File: src/rtl/delay_tank_if.sv
// Bus bundle for delay_tank: write-side controls in, observed slot/position out.
// The en signal exists only when DELAY_TANK_STALL_EN is defined.
interface delay_tank_if #(
  parameter int WIDTH  = 1,
  parameter int LENGTH = 576
) ();
  localparam int PW = $clog2(LENGTH);

  logic [WIDTH-1:0] in;
  logic             wr;
  logic             clr;
  logic [WIDTH-1:0] out;
  logic [PW-1:0]    pos;
  logic             sync;
`ifdef DELAY_TANK_STALL_EN
  logic             en;

  modport master (output in, output wr, output clr, output en,
                  input out, input pos, input sync);
  modport slave  (input in, input wr, input clr, input en,
                  output out, output pos, output sync);
`else
  modport master (output in, output wr, output clr,
                  input out, input pos, input sync);
  modport slave  (input in, input wr, input clr,
                  output out, output pos, output sync);
`endif
endinterface

File: src/rtl/delay_tank.sv
// Recirculating delay line: WIDTH channels, LENGTH slots per lap, slot counter and sync.
// Optional DELAY_TANK_STALL_EN adds an advance enable (en) that freezes the whole tank.
module delay_tank #(
  parameter int WIDTH  = 1,
  parameter int LENGTH = 576
) (
  input  logic        clk,
  input  logic        rst_n,
  delay_tank_if.slave bus
);
  localparam int PW = $clog2(LENGTH);

  if (LENGTH < 2) begin : g_bad_length
    $error("delay_tank: LENGTH must be at least 2");
  end

  logic             adv;
  logic [WIDTH-1:0] head;
  logic [PW-1:0]    pos;
  // The last element is the registered out, so a slot takes exactly LENGTH advances per lap.
  logic [WIDTH-1:0] tank [LENGTH];

`ifdef DELAY_TANK_STALL_EN
  assign adv = bus.en;
`else
  assign adv = 1'b1;
`endif

  // wr has priority over clr; with neither the emerging slot recirculates.
  always_comb begin
    head = tank[LENGTH-1];
    if (bus.wr)       head = bus.in;
    else if (bus.clr) head = '0;
  end

  always_ff @(posedge clk or negedge rst_n) begin
    if (!rst_n) begin
      for (int i = 0; i < LENGTH; i++) tank[i] <= '0;
      pos <= '0;
    end else if (adv) begin
      tank[0] <= head;
      for (int i = 1; i < LENGTH; i++) tank[i] <= tank[i-1];
      pos <= (pos == PW'(LENGTH-1)) ? '0 : pos + 1'b1;
    end
  end

  assign bus.out  = tank[LENGTH-1];
  assign bus.pos  = pos;
  assign bus.sync = (pos == '0);
endmodule

File: src/flat_wrapper.sv
// flat-port wrapper written by rule: the top's interface ports become plain ports
module delay_tank_flat 
#(
  parameter int WIDTH  = 1,
  parameter int LENGTH = 576
)
  (clk, rst_n, bus_in, bus_wr, bus_clr, bus_out, bus_pos, bus_sync);
  delay_tank_if #(.WIDTH(WIDTH), .LENGTH(LENGTH)) bus_i ();
  input  logic clk;
  input  logic rst_n;
  input wire logic [$bits(bus_i.in)-1:0] bus_in;
  input wire logic [$bits(bus_i.wr)-1:0] bus_wr;
  input wire logic [$bits(bus_i.clr)-1:0] bus_clr;
  output wire logic [$bits(bus_i.out)-1:0] bus_out;
  output wire logic [$bits(bus_i.pos)-1:0] bus_pos;
  output wire logic [$bits(bus_i.sync)-1:0] bus_sync;
  assign bus_i.in = bus_in;
  assign bus_i.wr = bus_wr;
  assign bus_i.clr = bus_clr;
  assign bus_out = bus_i.out;
  assign bus_pos = bus_i.pos;
  assign bus_sync = bus_i.sync;
  delay_tank #(.WIDTH(WIDTH), .LENGTH(LENGTH)) u_core (.clk(clk), .rst_n(rst_n), .bus(bus_i));
endmodule
File: config.mk
export PLATFORM = ihp-sg13g2
export DESIGN_NAME = delay_tank_flat
export DESIGN_NICKNAME = d
export VERILOG_FILES = /design/src/rtl/delay_tank_if.sv /design/src/rtl/delay_tank.sv /design/src/flat_wrapper.sv
export SDC_FILE = /design/constraint.sdc
export NUM_CORES = 1
export LEC_CHECK = 0
export BUFFER_PORTS_ARGS = -buffer_cell sg13g2_buf_2
export CORE_UTILIZATION = 45
export CTS_CLUSTER_DIAMETER = 80
export DETAILED_ROUTE_END_ITERATION = 8
export PLACE_DENSITY = 0.78
export SYNTH_ARGS = -nofsm -noshare
export SYNTH_HDL_FRONTEND = slang
export SYNTH_SLANG_ARGS = --single-unit
File: constraint.sdc
create_clock -name clk -period 0.8 [get_ports clk]
set_input_delay 0.04 -clock clk [delete_from_list [all_inputs] [get_ports clk]]
set_output_delay 0.04 -clock clk [all_outputs]
set_load 0.02 [all_outputs]
File: ihp-sg13g2_excerpts/config.mk
# From ihp-sg13g2/config.mk (excerpt)
# A value set with ?= is a default, which the design's own settings replace.
export DONT_USE_CELLS += \
sg13g2_lgcp_1 \
sg13g2_sighold \
sg13g2_slgcp_1 \
sg13g2_dfrbp_2
export IO_PLACER_V ?= Metal2
export IO_PLACER_H ?= Metal3
export CORE_MARGIN ?= 17.5
export PLACE_DENSITY ?= 0.65
export MIN_ROUTING_LAYER    ?= Metal2
export MAX_ROUTING_LAYER    ?= Metal5
File: ihp-sg13g2_excerpts/tech.lef
# From ihp-sg13g2/lef/sg13g2_tech.lef (excerpt)
LAYER Metal1
  TYPE ROUTING ;
  DIRECTION HORIZONTAL ;
  PITCH 0.42 ;
  WIDTH 0.16 ;
END Metal1
LAYER Metal2
  TYPE ROUTING ;
  DIRECTION VERTICAL ;
  PITCH 0.48 ;
  WIDTH 0.20 ;
END Metal2
LAYER Metal3
  TYPE ROUTING ;
  DIRECTION HORIZONTAL ;
  PITCH 0.42 ;
  WIDTH 0.20 ;
END Metal3
LAYER Metal4
  TYPE ROUTING ;
  DIRECTION VERTICAL ;
  PITCH 0.48 ;
  WIDTH 0.20 ;
END Metal4
LAYER Metal5
  TYPE ROUTING ;
  DIRECTION HORIZONTAL ;
  PITCH 0.42 ;
  WIDTH 0.20 ;
END Metal5
# From ihp-sg13g2/lef/sg13g2_stdcell.lef (excerpt)
SITE CoreSite
  CLASS CORE ;
  SIZE 0.48 BY 3.78 ;
END CoreSite
File: ihp-sg13g2_excerpts/setRC.tcl
# From ihp-sg13g2/setRC.tcl (excerpt)
# Resistance in kohm and capacitance in pF, per um of wire. Final timing uses extracted values instead.
set_layer_rc -layer Metal2 -resistance 2.53519E-03 -capacitance 1.69121E-04
set_layer_rc -layer Metal3 -resistance 1.54329E-03 -capacitance 1.82832E-04
set_layer_rc -layer Metal4 -resistance 6.31424E-04 -capacitance 1.66454E-04
set_layer_rc -layer Metal5 -resistance 6.84051E-04 -capacitance 8.57431E-05
set_wire_rc -signal -resistance 2.07259E-03 -capacitance 1.73072E-04
set_wire_rc -clock -resistance 2.48603E-03 -capacitance 1.44812E-04
File: ihp-sg13g2_excerpts/cells.lib
/* An excerpt, not the whole library; the values are those that the flow read. It holds, for a
   selection of cell families, the type with the most total area after synthesis of run 1. It also
   covers part of the worst setup path after synthesis of run 1. Delay tables are given for some
   arcs of that path, cut to the rows and columns near its slews and loads. The other tables are
   samples, cut to their first index points. Other cells, attributes and tables are omitted. */
/* ihp-sg13g2/lib/sg13g2_stdcell_typ_1p20V_25C.lib */
library (sg13g2_stdcell_typ_1p20V_25C) {
  delay_model : table_lookup;
  capacitive_load_unit (1,pf);
  leakage_power_unit : "1pW";
  time_unit : "1ns";
  voltage_unit : "1V";
  nom_temperature : 25;
  nom_voltage : 1.2;
  operating_conditions (sg13g2_stdcell_typ_1p20V_25C) {
    process : 1;
    temperature : 25;
    voltage : 1.2;
  }
  lu_table_template (TIMING_DELAY_7x7ds1) {
    variable_1 : input_net_transition;
    variable_2 : total_output_net_capacitance;
  }
  power_lut_template (passive_POWER_7x1ds1) {
    variable_1 : input_transition_time;
  }
  cell (sg13g2_dfrbpq_1) {
    area : 48.9888;
    cell_leakage_power : 510.516;
    pin (Q) {
      direction : "output";
      function : "IQ";
      timing () {
        related_pin : "CLK";
        timing_sense : non_unate;
        timing_type : rising_edge;
        cell_rise (TIMING_DELAY_7x7ds1) {
          index_1 ("0.0186, 0.0966");
          index_2 ("0.039, 0.0648");
          values ( \
            "0.264872, 0.336742", \
            "0.303134, 0.374646" \
          );
        }
      }
    }
    pin (CLK) {
      direction : "input";
      capacitance : 0.00276968;
      rise_capacitance : 0.00296935;
      fall_capacitance : 0.00253673;
      internal_power () {
        rise_power (passive_POWER_7x1ds1) {
          index_1 ("0.0186, 0.0966");
          values ( \
            "0.0110468, 0.0106605" \
          );
        }
      }
    }
    pin (D) {
      direction : "input";
      capacitance : 0.00141962;
      rise_capacitance : 0.00140953;
      fall_capacitance : 0.00142972;
    }
    pin (RESET_B) {
      direction : "input";
      capacitance : 0.00508666;
      rise_capacitance : 0.00509659;
      fall_capacitance : 0.00507838;
    }
    ff (IQ,IQN) {
      clear : "RESET_B'";
      clocked_on : "CLK";
      next_state : "D";
    }
  }
  cell (sg13g2_nand2_1) {
    area : 7.2576;
    cell_leakage_power : 81.2456;
    pin (Y) {
      direction : "output";
      function : "!(A*B)";
    }
    pin (A) {
      direction : "input";
      capacitance : 0.00288593;
      rise_capacitance : 0.00292764;
      fall_capacitance : 0.00284422;
    }
    pin (B) {
      direction : "input";
      capacitance : 0.00297812;
      rise_capacitance : 0.00309603;
      fall_capacitance : 0.0028602;
    }
  }
  cell (sg13g2_nand4_1) {
    area : 10.8864;
    pin (Y) {
      direction : "output";
      function : "!(A*B*C*D)";
      timing () {
        related_pin : "C";
        timing_sense : negative_unate;
        timing_type : combinational;
        cell_fall (TIMING_DELAY_7x7ds1) {
          index_1 ("0.0966, 0.174, 0.3294");
          index_2 ("0.001, 0.0234");
          values ( \
            "0.10484, 0.287102", \
            "0.122763, 0.31317", \
            "0.149237, 0.359991" \
          );
        }
      }
      timing () {
        related_pin : "D";
        timing_sense : negative_unate;
        timing_type : combinational;
        cell_rise (TIMING_DELAY_7x7ds1) {
          index_1 ("0.0186, 0.0966");
          index_2 ("0.001, 0.0234");
          values ( \
            "0.0341768, 0.100116", \
            "0.0675785, 0.143957" \
          );
        }
      }
    }
    pin (A) {
      direction : "input";
      capacitance : 0.00287103;
      rise_capacitance : 0.00290247;
      fall_capacitance : 0.00283958;
    }
    pin (B) {
      direction : "input";
      capacitance : 0.00301034;
      rise_capacitance : 0.00310698;
      fall_capacitance : 0.00291369;
    }
    pin (C) {
      direction : "input";
      capacitance : 0.00302907;
      rise_capacitance : 0.00313842;
      fall_capacitance : 0.00291972;
    }
    pin (D) {
      direction : "input";
      capacitance : 0.00299934;
      rise_capacitance : 0.00312127;
      fall_capacitance : 0.00287742;
    }
  }
  cell (sg13g2_nor4_1) {
    area : 10.8864;
    cell_leakage_power : 99.7618;
    pin (Y) {
      direction : "output";
      function : "!(A+B+C+D)";
    }
    pin (A) {
      direction : "input";
      capacitance : 0.00298675;
      rise_capacitance : 0.0029524;
      fall_capacitance : 0.00302109;
    }
    pin (B) {
      direction : "input";
      capacitance : 0.003003;
      rise_capacitance : 0.00299387;
      fall_capacitance : 0.00301212;
    }
    pin (C) {
      direction : "input";
      capacitance : 0.00297233;
      rise_capacitance : 0.00298617;
      fall_capacitance : 0.00295848;
    }
    pin (D) {
      direction : "input";
      capacitance : 0.00283259;
      rise_capacitance : 0.00292446;
      fall_capacitance : 0.00274073;
    }
  }
  cell (sg13g2_or4_1) {
    area : 14.5152;
    pin (X) {
      direction : "output";
      function : "(A+B+C+D)";
      timing () {
        related_pin : "A";
        timing_sense : positive_unate;
        timing_type : combinational;
        cell_fall (TIMING_DELAY_7x7ds1) {
          index_1 ("0.0966, 0.174, 0.3294, 0.6408");
          index_2 ("0.001, 0.0234, 0.039");
          values ( \
            "0.21251, 0.299456, 0.341238", \
            "0.231399, 0.318971, 0.360401", \
            "0.259576, 0.349301, 0.391453", \
            "0.297874, 0.392412, 0.436033" \
          );
        }
      }
    }
    pin (A) {
      direction : "input";
      capacitance : 0.00258785;
      rise_capacitance : 0.00260102;
      fall_capacitance : 0.00257468;
    }
    pin (B) {
      direction : "input";
      capacitance : 0.00249715;
      rise_capacitance : 0.00253225;
      fall_capacitance : 0.00246206;
    }
    pin (C) {
      direction : "input";
      capacitance : 0.00246439;
      rise_capacitance : 0.00251537;
      fall_capacitance : 0.00241342;
    }
    pin (D) {
      direction : "input";
      capacitance : 0.00238229;
      rise_capacitance : 0.00248657;
      fall_capacitance : 0.00227801;
    }
  }
  cell (sg13g2_xnor2_1) {
    area : 14.5152;
    cell_leakage_power : 194.767;
    pin (Y) {
      direction : "output";
      function : "!(A^B)";
    }
    pin (A) {
      direction : "input";
      capacitance : 0.00562179;
      rise_capacitance : 0.00565498;
      fall_capacitance : 0.0055886;
    }
    pin (B) {
      direction : "input";
      capacitance : 0.00508831;
      rise_capacitance : 0.00510961;
      fall_capacitance : 0.00506701;
    }
  }
}
Cells and area after synthesis of run 1, for the excerpt's cell types.
Instances and area: dfrbpq_1 (count 586, area of all instances 28707.4 µm²); xnor2_1 (count 6, area of all instances 87.1 µm²); nand2_1 (count 5, area of all instances 36.3 µm²); nand4_1 (count 3, area of all instances 32.7 µm²); nor4_1 (count 2, area of all instances 21.8 µm²); or4_1 (count 1, area of all instances 14.5 µm²); types not in the excerpt (12) (count 18, area of all instances 179.6 µm²); all cells (count 621, area of all instances 29079.4 µm²).

Worst setup path after synthesis of run 1, arc by arc. Ideal clock, no wire load.

Path type: register to register. Clock arrival at the launching flip-flop: 0.0000 ns.

Arc by arc: dfrbpq_1 (pins CLK->Q, transitions rise->rise, slew at the input 0.0000 ns, fanout 8, output load 0.0434 pF, cell delay 0.2681 ns); nand4_1 (pins C->Y, transitions rise->fall, slew at the input 0.1834 ns, fanout 4, output load 0.0140 pF, cell delay 0.2355 ns); or4_1 (pins A->X, transitions fall->fall, slew at the input 0.1995 ns, fanout 1, output load 0.0029 pF, cell delay 0.2434 ns); nand4_1 (pins D->Y, transitions fall->rise, slew at the input 0.0426 ns, fanout 1, output load 0.0014 pF, cell delay 0.0457 ns).

Arrival: 0.7927 ns. Data required time: 0.6795 ns. Path slack: -0.1132 ns.

==> results of run 1 <==
==> cells by family after synthesis <==
kind of cell / count (synthesis)
multiplexers: 1
XOR/XNOR: 7
AO/OA/AOI/OAI: 3
buffers and inverters: 1
flip-flops: 586
AND/OR/NAND/NOR: 23
==> state kept, by name, summed over array words and instances (netlist names) <==
name and flops:
u_core.tank 575, u_core.bus.pos 10, u_core.bus.out 1
==> worst register-to-register path, delay by kind of cell, from the launching register on <==
family / cells / stage delay, ns
xor gates and xnor gates: 1 / 0.13
and+or+nand+nor: 2 / 0.35
DFF: 1 / 0.19
buffers and inverters: 2 / 0.14
==> placed cells by master (no fill, tap or decap), types with 2 or more instances in the layout <==
master,Yosys,final
buf_8,0,42
dlygate4sd3_1,0,5
nand2b_1,3,3
buf_2,0,43
nand3_1,3,3
buf_1,0,54
o21ai_1,2,2
nand2_1,5,4
buf_16,0,102
nand4_1,3,3
dfrbpq_1,586,575
buf_4,0,8
xnor2_1,6,6
nor4_2,0,2
dfrbpq_2,0,11
==> per-stage QoR <==
step | worst slack, ns | area [sq um] | total power [mW] | util [%] | TNS [ns]
2_1_floorplan | -0.0231 | 29100 | 40.1 | - | -0.0231
3_3_place_gp | -0.00544 | 30700 | 40.7 | 48.4 | -0.00544
3_5_place_dp | -0.0466 | 30700 | 40.8 | 48.4 | -0.468
4_1_cts | -0.356 | 35600 | 66.6 | 56.2 | -0.718
5_1_grt | -0.378 | 35700 | 67.7 | 56.4 | -1.72
6_report | -0.329 | 35700 | 66.3 | 56.4 | -1.09
==> power groups by stage <==
stage          sequential [mW]  combinational, mW  clock, mW
6_report                  39.8              0.661       25.8
4_1_cts                   39.8              0.669       26.2
3_5_place_dp              40.1              0.648          0
2_1_floorplan             40.1            0.00181          0
3_3_place_gp              40.1              0.612          0
5_1_grt                   39.8              0.722       27.2
==> per-layer routing <==
layer | vias to the layer above | share of wire [%] | global-route usage (%)
Metal4 | 0 | 0.056 | 0
Metal1 | 3005 | - | -
Metal3 | 4 | 46 | 8.07
Metal5 | - | 0 | 0
Metal2 | 2658 | 54 | 11.9
==> worst min-delay path by stage <==
| stage | end | depth (start not counted) | slack, ns | from |
|---|---|---|---|---|
| 2_1_floorplan | u_core.tank[575] | 1 | 0.12 | bus_wr |
| 3_3_place_gp | u_core.tank[35] | 0 | 0.18 | u_core.tank[36] |
| 3_5_place_dp | u_core.tank[14] | 0 | 0.18 | u_core.tank[15] |
| 4_1_cts | u_core.tank[447] | 3 | 0.007 | rst_n |
| 5_1_grt | u_core.tank[402] | 3 | 0.005 | rst_n |
| 6_report | u_core.tank[163] | 3 | 0.03 | rst_n |
==> timing repair <==
action                                  4_1_cts  5_1_grt
gates resized for setup                      38       13
pin swaps                                     7        6
endpoints found under the setup margin       12       12
setup buffers                                10        6
hold buffers                                  4        1
endpoints found under the hold margin         3        2
==> final cells by class <==
| cell class | instances | area (sq um) | area share (%) |
|---|---|---|---|
| clock buffers | 98 | 4420 | 12.4 |
| inverters | 1 | 5.44 | 0.0152 |
| multi-input cells | 34 | 397 | 1.11 |
| flip-flops and latches | 586 | 28700 | 80.4 |
| repair buffers | 156 | 2170 | 6.08 |
==> summary.md, run 1 <==
| Metric | Value |
|---|---|
| HP Class | in2async |
| Max-cap violations | 0 |
| Number of CTS-inserted buffers | 91 |
| Pin count of the biggest net entering global routing | 17 |
| Switch share | 13.0% |
| WHS | 0.0277 ns |
| Layout Nets | 875 |
| CP max FO | 2 |
| Sequential fraction of the synthesis area | 98.7% |
| Status | finished, violations left |
| Largest family of logic cells by synthesized area | simple AND/OR/NAND/NOR gates |
| CTS root buf | buf_8 |
| Hold Fails Final Rpt | 0 |
| Die Span Y | 289 um |
| Post-route insts no fill | 875 |
| Io pins | 17 |
| Count of final setup violators | 10 |
| Multiplexer area fraction after synthesis | 0.0624% |
| Worst-margin pin slew | 0.221 ns |
| Final Wtd Congestion | 0.484 |
| Largest stage delay, worst path | 0.19 ns |
| Post-route ant nets | 0 |
| Buf/Inv on CP | 2 |
| Cell Area, Synth | 29,100 sq um |
| FF+latch count, synth | 586 |
| Fin worst setup slack | -0.329 ns |
| Post-detail-place hpwl | 14,800 um |
| Normalized max-slew margin | 91.2% |
| Max-fanout violation count | 1 |
| Synth area leaders | dfrbpq_1 (99%), xnor2_1 (0.30%), nand2_1 (0.12%) |
| Via density | 6.48 |
| Share of cells above drive strength 1 | 24.1% |
| Drt initial violations | 237 |
| Critical path depth in cells | 4 |
| Clk pin slew, worst setup/hold paths | 0.02 ns |
| DRC viols | 0 |
| Peak supply drop | 20.6 mV |
| Wire length per cell | 34.6 um |
| Core ar. | 63,300 sq um |
| Worst Path Arrival | 1.09 ns |
| Critical Path End | bus_sync |
| Worst-path cell chain | buf_8 -> nor4_2 -> and3_1 -> buf_8 |
| Synth cell count leaders | dfrbpq_1 (586), xnor2_1 (6), nand2_1 (5) |
| Yosys top cell area share | 98.7% |
| Slowest stage cell, crit path | and3_1 |
| Max Clk Rate | 886 MHz |
| Worst skew pair latency | 0.41 ns |
| Cell variety after synth | 18 |
| Final Max Tran Viols | 0 |
| Vias | 5,667 |
| DRT Wirelength | 30,300 um |
| Skew final | 0.0172 ns |
| XOR/XNOR share of the synthesized area | 0.349% |
| Crit path top cell by count | buf_8 |
| Seq pwr share | 60.0% |
| Max clock buf depth | 3 |
| Largest area contributor in the netlist | dfrbpq_1 |
| Cells after Synth | 621 |
| Die Width | 289 um |
| First-pass GRT wire length | 48,200 um |
| Antenna cell count | 0 |
| Required @ worst endpoint | 0.76 ns |
| P per Cell Area | 1860 nW/um^2 |
| # clock sinks | 586 |
| Number of global-route vias before repair | 6,595 |
| Pre-Repair DR Iteration Count | 4 |
| Final Critical Period | 1.13 ns |
| Std cell rows | 66 |
| Wire length on Metal2 | 16,200 um |
| Routed Metal3 length | 14,000 um |
| Most used DFF post-synth | dfrbpq_1 |
| Combinational Power Share | 1.0% |
| Max H-tree Level | 4 |
| Initial antenna violation count | 0 |
| GRT overflow | 0 |
| Setup crit end kind | output pin |
| Start point of the critical path | u_core.bus.pos[2] |
| Net Sw Power | 8.61 mW |
| Startpoint Class | flop |
| Count leader, synth | dfrbpq_1 |
| Overall routing resource usage | 4.90% |
| Compound-gate portion of the synthesized area | 0.0936% |
| Dpl cells | 757 |
| Area Growth Syn to Fin | 22.9% |
| Clock share of power | 39.0% |
| Failing checks | max-fanout violations, negative setup slack |
| Reg2reg setup slack | -0.13 ns |
| DIE AREA | 83,600 sq um |
| Power Internal | 57.7 mW |
| Tapcells | 0 |
| Crit path max-delay family | simple AND/OR/NAND/NOR gates |
| Critical R2R Launch | u_core.bus.pos[0] |
| Leakage power | 2100 nW |
| Warnings from Yosys | 1 |
| Unrepaired setup endpoints after global routing | yes |
| CTS tree | done |
| Cells on worst reg2reg path | 5 |
| Post-Syn Nets | 626 |
| # fillers | 2,640 |
| Critical path class | reg2out |
| Starting Density | 45.9% |
| Final worst-path cycle share | 141% |
| Worst R2R End | u_core.bus.pos[8] |
| Port bufs | 16 |
| Simple-gate portion of the synthesized area | 0.755% |
| Mean post-synth cell area | 46.8 sq um |
| Metal4 wire len | 17 um |
Note: power is estimated with default switching activity, not from simulation.
==> run 2: changes to the inputs <==
Settings changed: CORE_ASPECT_RATIO set to 0.75.
==> summary.md, run 2 (synthesis results as in run 1) <==
| Metric | Value |
|---|---|
| Leakage power | 2090 nW |
| Starting Density | 46.1% |
| Wire length per cell | 34.7 um |
| Port bufs | 16 |
| Unrepaired setup endpoints after global routing | yes |
| CTS root buf | buf_16 |
| Most flops, register | u_core.tank |
| Hold Fails Final Rpt | 1 |
| HP Class | in2reg |
| Core ar. | 63,100 sq um |
| DRT Wirelength | 30,200 um |
| Net Sw Power | 8.72 mW |
| Commonest non-fill, non-tap cells in the layout | dfrbpq_1 (579), buf_16 (99), buf_1 (53) |
| Io pins | 17 |
| Grt Metal4 use | 0% |
| Worst-path cell chain | buf_8 -> nor4_2 -> and3_1 -> buf_8 |
| Max-fanout violation count | 1 |
| Max FFs per register | 575 |
| Area Growth Syn to Fin | 21.8% |
| Metal2 Track Usage GR | 11.4% |
| Setup crit end kind | output pin |
| Crit path top cell by count | buf_8 |
| Worst-margin pin slew | 0.260 ns |
| Final Max Tran Viols | 0 |
| Power after layout | 66.8 mW |
| Post-detail-place hpwl | 14,700 um |
| Vias | 5,700 |
| Share of cells above drive strength 1 | 23.5% |
| WHS | -0.00223 ns |
| DRC viols | 0 |
| Power Internal | 58.1 mW |
| Die Span Y | 255 um |
| CP max FO | 2 |
| Required @ worst endpoint | 0.76 ns |
| Final worst-path cycle share | 122% |
| Fin worst setup slack | -0.175 ns |
| Final Critical Period | 0.975 ns |
| Metal3 Use GR | 8.73% |
| Post-route ant nets | 0 |
| Startpoint Class | flop |
| Seq pwr share | 59.6% |
| Normalized max-slew margin | 89.6% |
| P per Cell Area | 1890 nW/um^2 |
| Via density | 6.57 |
| Clock share of power | 39.4% |
| Die Width | 329 um |
| Largest stage delay, worst path | 0.19 ns |
| Number of global-route vias before repair | 6,688 |
| Worst Path Arrival | 0.93 ns |
| Total Neg Setup Slack | -0.410 ns |
| Slowest stage cell, crit path | dfrbpq_2 |
| Max Clk Rate | 1030 MHz |
| Commonest non-fill, non-tap cell in the layout | dfrbpq_1 |
| Antenna cell count | 0 |
| Std cell rows | 57 |
| Critical path class | reg2out |
| First-pass GRT wire length | 48,800 um |
| Initial antenna violation count | 0 |
| Clk pin slew, worst setup/hold paths | 0.02 ns |
| Combinational Power Share | 1.0% |
| # fillers | 2,630 |
| Pre-Repair DR Iteration Count | 3 |
| Busiest layer in global routing | Metal2 |
| Switch share | 13.1% |
| Max H-tree Level | 4 |
| # clock sinks | 586 |
| Layout Nets | 867 |
| Overall routing resource usage | 4.97% |
| CTS tree | done |
| Worst skew pair latency | 0.31 ns |
| Max clock buf depth | 3 |
| Number of CTS-inserted buffers | 92 |
| Pin count of the biggest net entering global routing | 17 |
| Skew final | 0.00638 ns |
| Tapcells | 0 |
| Drt initial violations | 229 |
| Status | finished, violations left |
| Count of final setup violators | 8 |
| DIE AREA | 83,800 sq um |
| Peak supply drop | 33.5 mV |
| Max-cap violations | 0 |
| Failing checks | negative hold slack, max-fanout violations, negative setup slack |
| Final Wtd Congestion | 0.469 |
| GRT overflow | 0 |
## run 2: cell count changes in the layout (fill, tap and decap cells not counted)
cell,delta
and4_1,+1
and4_2,-1
buf_1,-1
buf_16,-3
buf_2,+7
buf_4,+2
buf_8,-9
dfrbpq_1,+4
dfrbpq_2,-4
dlygate4sd3_1,-3
nor2_1,-1
nor2_2,+1
## run 2: power by group through the flow
stage	registers, mW	clock network, mW	logic (mW)
final	39.8	26.3	0.649
after floorplan	40.1	0	0.00181
after global routing	39.8	27.7	0.710
after CTS	39.8	26.7	0.663
after detailed placement	40.1	0	0.648
after global placement	40.1	0	0.606
## run 2: routing by layer
layer	wire (um)	up-vias	part of all wire (%)
Metal5	0	-	0
Metal2	15600	2679	52
Metal3	14500	8	48
Metal1	-	3013	-
Metal4	28	0	0.093
## run 2: layout make-up
cell class	instances	area (sq um)	area share (%)
Sequential cell	586	28700	81.1
Clock buffer	100	4510	12.7
Timing Repair Buffer	147	1770	5.00
Multi-Input combinational cell	34	399	1.13
Inverter	1	5.44	0.0154
## run 2: worst paths after layout
kind,slack [ns],cells after the start,endpoint,startpoint
max,-0.17,4,bus_sync,u_core.bus.pos[0]
min,-0.002,3,u_core.tank[575],bus_clr
max reg2reg,-0.05,5,u_core.bus.pos[5],u_core.bus.pos[0]
min reg2reg,0.19,0,u_core.tank[169],u_core.tank[170]
max in group asynchronous,0.11,6,u_core.tank[332],rst_n
min in group asynchronous,0.13,2,u_core.tank[469],rst_n
## run 2: what timing repair did
action,4_1_cts,5_1_grt
hold endpoints to repair,1,0
hold buffers,2,0
resized for setup,17,8
setup endpoints to repair,12,19
setup buffers,3,4
pin swaps,8,3
## run 2: through the flow
stage                     cells  worst slack, ns  utilization, %  cell area (sq um)  hold slack [ns]
after global routing        868           -0.232            56.1              35400           0.0136
after floorplan             621          -0.0231               -              29100            0.121
final                       868           -0.175            56.1              35400         -0.00223
after detailed placement    759           -0.430            48.6              30700            0.184
after global placement      753          -0.0109            48.5              30600            0.184
after CTS                   864           -0.207            56.0              35300          0.00465
## run 2: worst max-delay path, delay by kind of cell, from the launching register on
| kind | cells | cell delay [ns] |
|---|---|---|
| flip-flops | 1 | 0.19 |
| AND/OR/NAND/NOR | 2 | 0.27 |
| buffers and inverters | 2 | 0.16 |
==> run 3: changes to the inputs <==
Settings changed: CORE_ASPECT_RATIO 0.75 to 0.7.
==> summary.md, run 3 (synthesis results as in run 1) <==
| Metric | Value |
|---|---|
| Final Critical Period | 1.00 ns |
| Metal3 Use GR | 8.57% |
| Metal2 Track Usage GR | 10.8% |
| CTS tree | done |
| Critical R2R Launch | u_core.bus.pos[2] |
| Worst skew pair latency | 0.32 ns |
| Antenna cell count | 0 |
| Port bufs | 16 |
| Tapcells | 0 |
| Hold Fails Final Rpt | 0 |
| Clk pin slew, worst setup/hold paths | 0.02 ns |
| Startpoint Class | flop |
| Start point of the critical path | u_core.bus.pos[2] |
| Peak supply drop | 15.0 mV |
| DP Worst Slack | -0.198 ns |
| Max-cap violations | 0 |
| Required @ worst endpoint | 0.76 ns |
| Max Clk Rate | 998 MHz |
| Most flops, register | u_core.tank |
| Power after layout | 66.4 mW |
| Initial antenna violation count | 0 |
| Pre-Repair DR Iteration Count | 4 |
| Post-route ant nets | 0 |
| # clock sinks | 586 |
| Reg2reg setup slack | -0.06 ns |
| Largest stage delay, worst path | 0.18 ns |
| HP Class | in2async |
| Critical path class | reg2out |
| CP max FO | 3 |
| Slowest stage cell, crit path | dfrbpq_2 |
| DRC viols | 0 |
| Post-detail-place hpwl | 14,900 um |
| Number of global-route vias before repair | 6,605 |
| Worst-path cell chain | buf_8 -> nor4_2 -> and3_1 -> buf_8 |
| Crit path top cell by count | buf_8 |
| Die Width | 339 um |
| Wire length per cell | 34.3 um |
| Max H-tree Level | 4 |
| Worst-margin pin slew | 0.241 ns |
| First-pass GRT wire length | 47,200 um |
| Count of final setup violators | 5 |
| Max clock buf depth | 3 |
| Max-fanout violation count | 1 |
| Status | finished, violations left |
| Leakage power | 2090 nW |
| Setup crit end kind | output pin |
| DRT Wirelength | 29,500 um |
| Std cell rows | 55 |
| Io pins | 17 |
| Post-layout util | 55.7% |
| Number of CTS-inserted buffers | 91 |
| Post-route insts no fill | 860 |
| CTS root buf | buf_16 |
| Busiest layer in global routing | Metal2 |
| Final worst-path cycle share | 125% |
| DIE AREA | 83,900 sq um |
| Pin count of the biggest net entering global routing | 17 |
| Commonest non-fill, non-tap cells in the layout | dfrbpq_1 (579), buf_16 (98), buf_2 (54) |
| Unrepaired setup endpoints after global routing | yes |
| Via density | 6.52 |
| Overall routing resource usage | 4.79% |
| Commonest non-fill, non-tap cell in the layout | dfrbpq_1 |
| Normalized max-slew margin | 90.4% |
| Starting Density | 46.1% |
| Die Span Y | 248 um |
| Max FFs per register | 575 |
| Total Neg Setup Slack | -0.325 ns |
| Grt Metal4 use | 0% |
| GRT overflow | 0 |
| Fin worst setup slack | -0.202 ns |
| Worst Path Arrival | 0.96 ns |
| Layout Nets | 860 |
| P per Cell Area | 1890 nW/um^2 |
| Dpl cells | 757 |
| Area Growth Syn to Fin | 20.9% |
| Core ar. | 63,100 sq um |
| Drt initial violations | 211 |
| Share of cells above drive strength 1 | 22.6% |
| Vias | 5,610 |
| Final Wtd Congestion | 0.476 |
| Failing checks | max-fanout violations, negative setup slack |
| Final Max Tran Viols | 0 |
| Skew final | 0.00561 ns |
## run 3: cell count changes in the layout (fill, tap and decap cells not counted), sizes merged
cell	before	now
buf	245	236
dlygate4sd3	2	3
## run 3: worst paths after layout
check / cells past startpoint / to
min in group clk: 0 / u_core.tank[193]
worst max-delay path: 4 / bus_sync
worst min-delay path: 2 / u_core.tank[499]
worst max register to register: 4 / u_core.bus.pos[8]
max in group asynchronous: 5 / u_core.tank[398]
worst min register to register: 0 / u_core.tank[193]
## run 3: repair_timing
item,CTS,global route
hold buffers,3,0
endpoints found under the hold margin,1,0
endpoints found under the setup margin,4,9
pin swaps,3,2
setup buffers,2,0
resized for setup,10,5
## run 3: report_power, final
group,switching (mW),internal (mW),total (mW)
logic,0.409,0.203,0.612
registers,0.0197,39.8,39.8
clock network,8.24,17.8,26.0
## run 3: critical path: cells and delay by family, from the launching register on
family | cells | cell delay, ns
AND/OR/NAND/NOR | 2 | 0.31
buffers and inverters | 2 | 0.16
flip-flops | 1 | 0.18
## run 3: through the flow
stage / hold slack [ns] / area [sq um]
2_1_floorplan: 0.121 / 29100
3_3_place_gp: 0.184 / 30500
3_5_place_dp: 0.184 / 30500
4_1_cts: 0.110 / 35100
5_1_grt: 0.111 / 35100
6_report: 0.101 / 35100
## run 3: per-layer routing
metal / share of wire (%) / vias up / wire length [um]
Metal5: 0 / - / 0
Metal4: 0.19 / 0 / 55
Metal3: 50 / 7 / 14700
Metal2: 50 / 2622 / 14700
Metal1: - / 2981 / -
## run 3: layout make-up
cell class	count	area, sq um
fill	2668	27900
multi-input combinational	34	392
clock buffer	98	4450
inverter	1	5.44
timing repair buffer	141	1580
sequential	586	28700
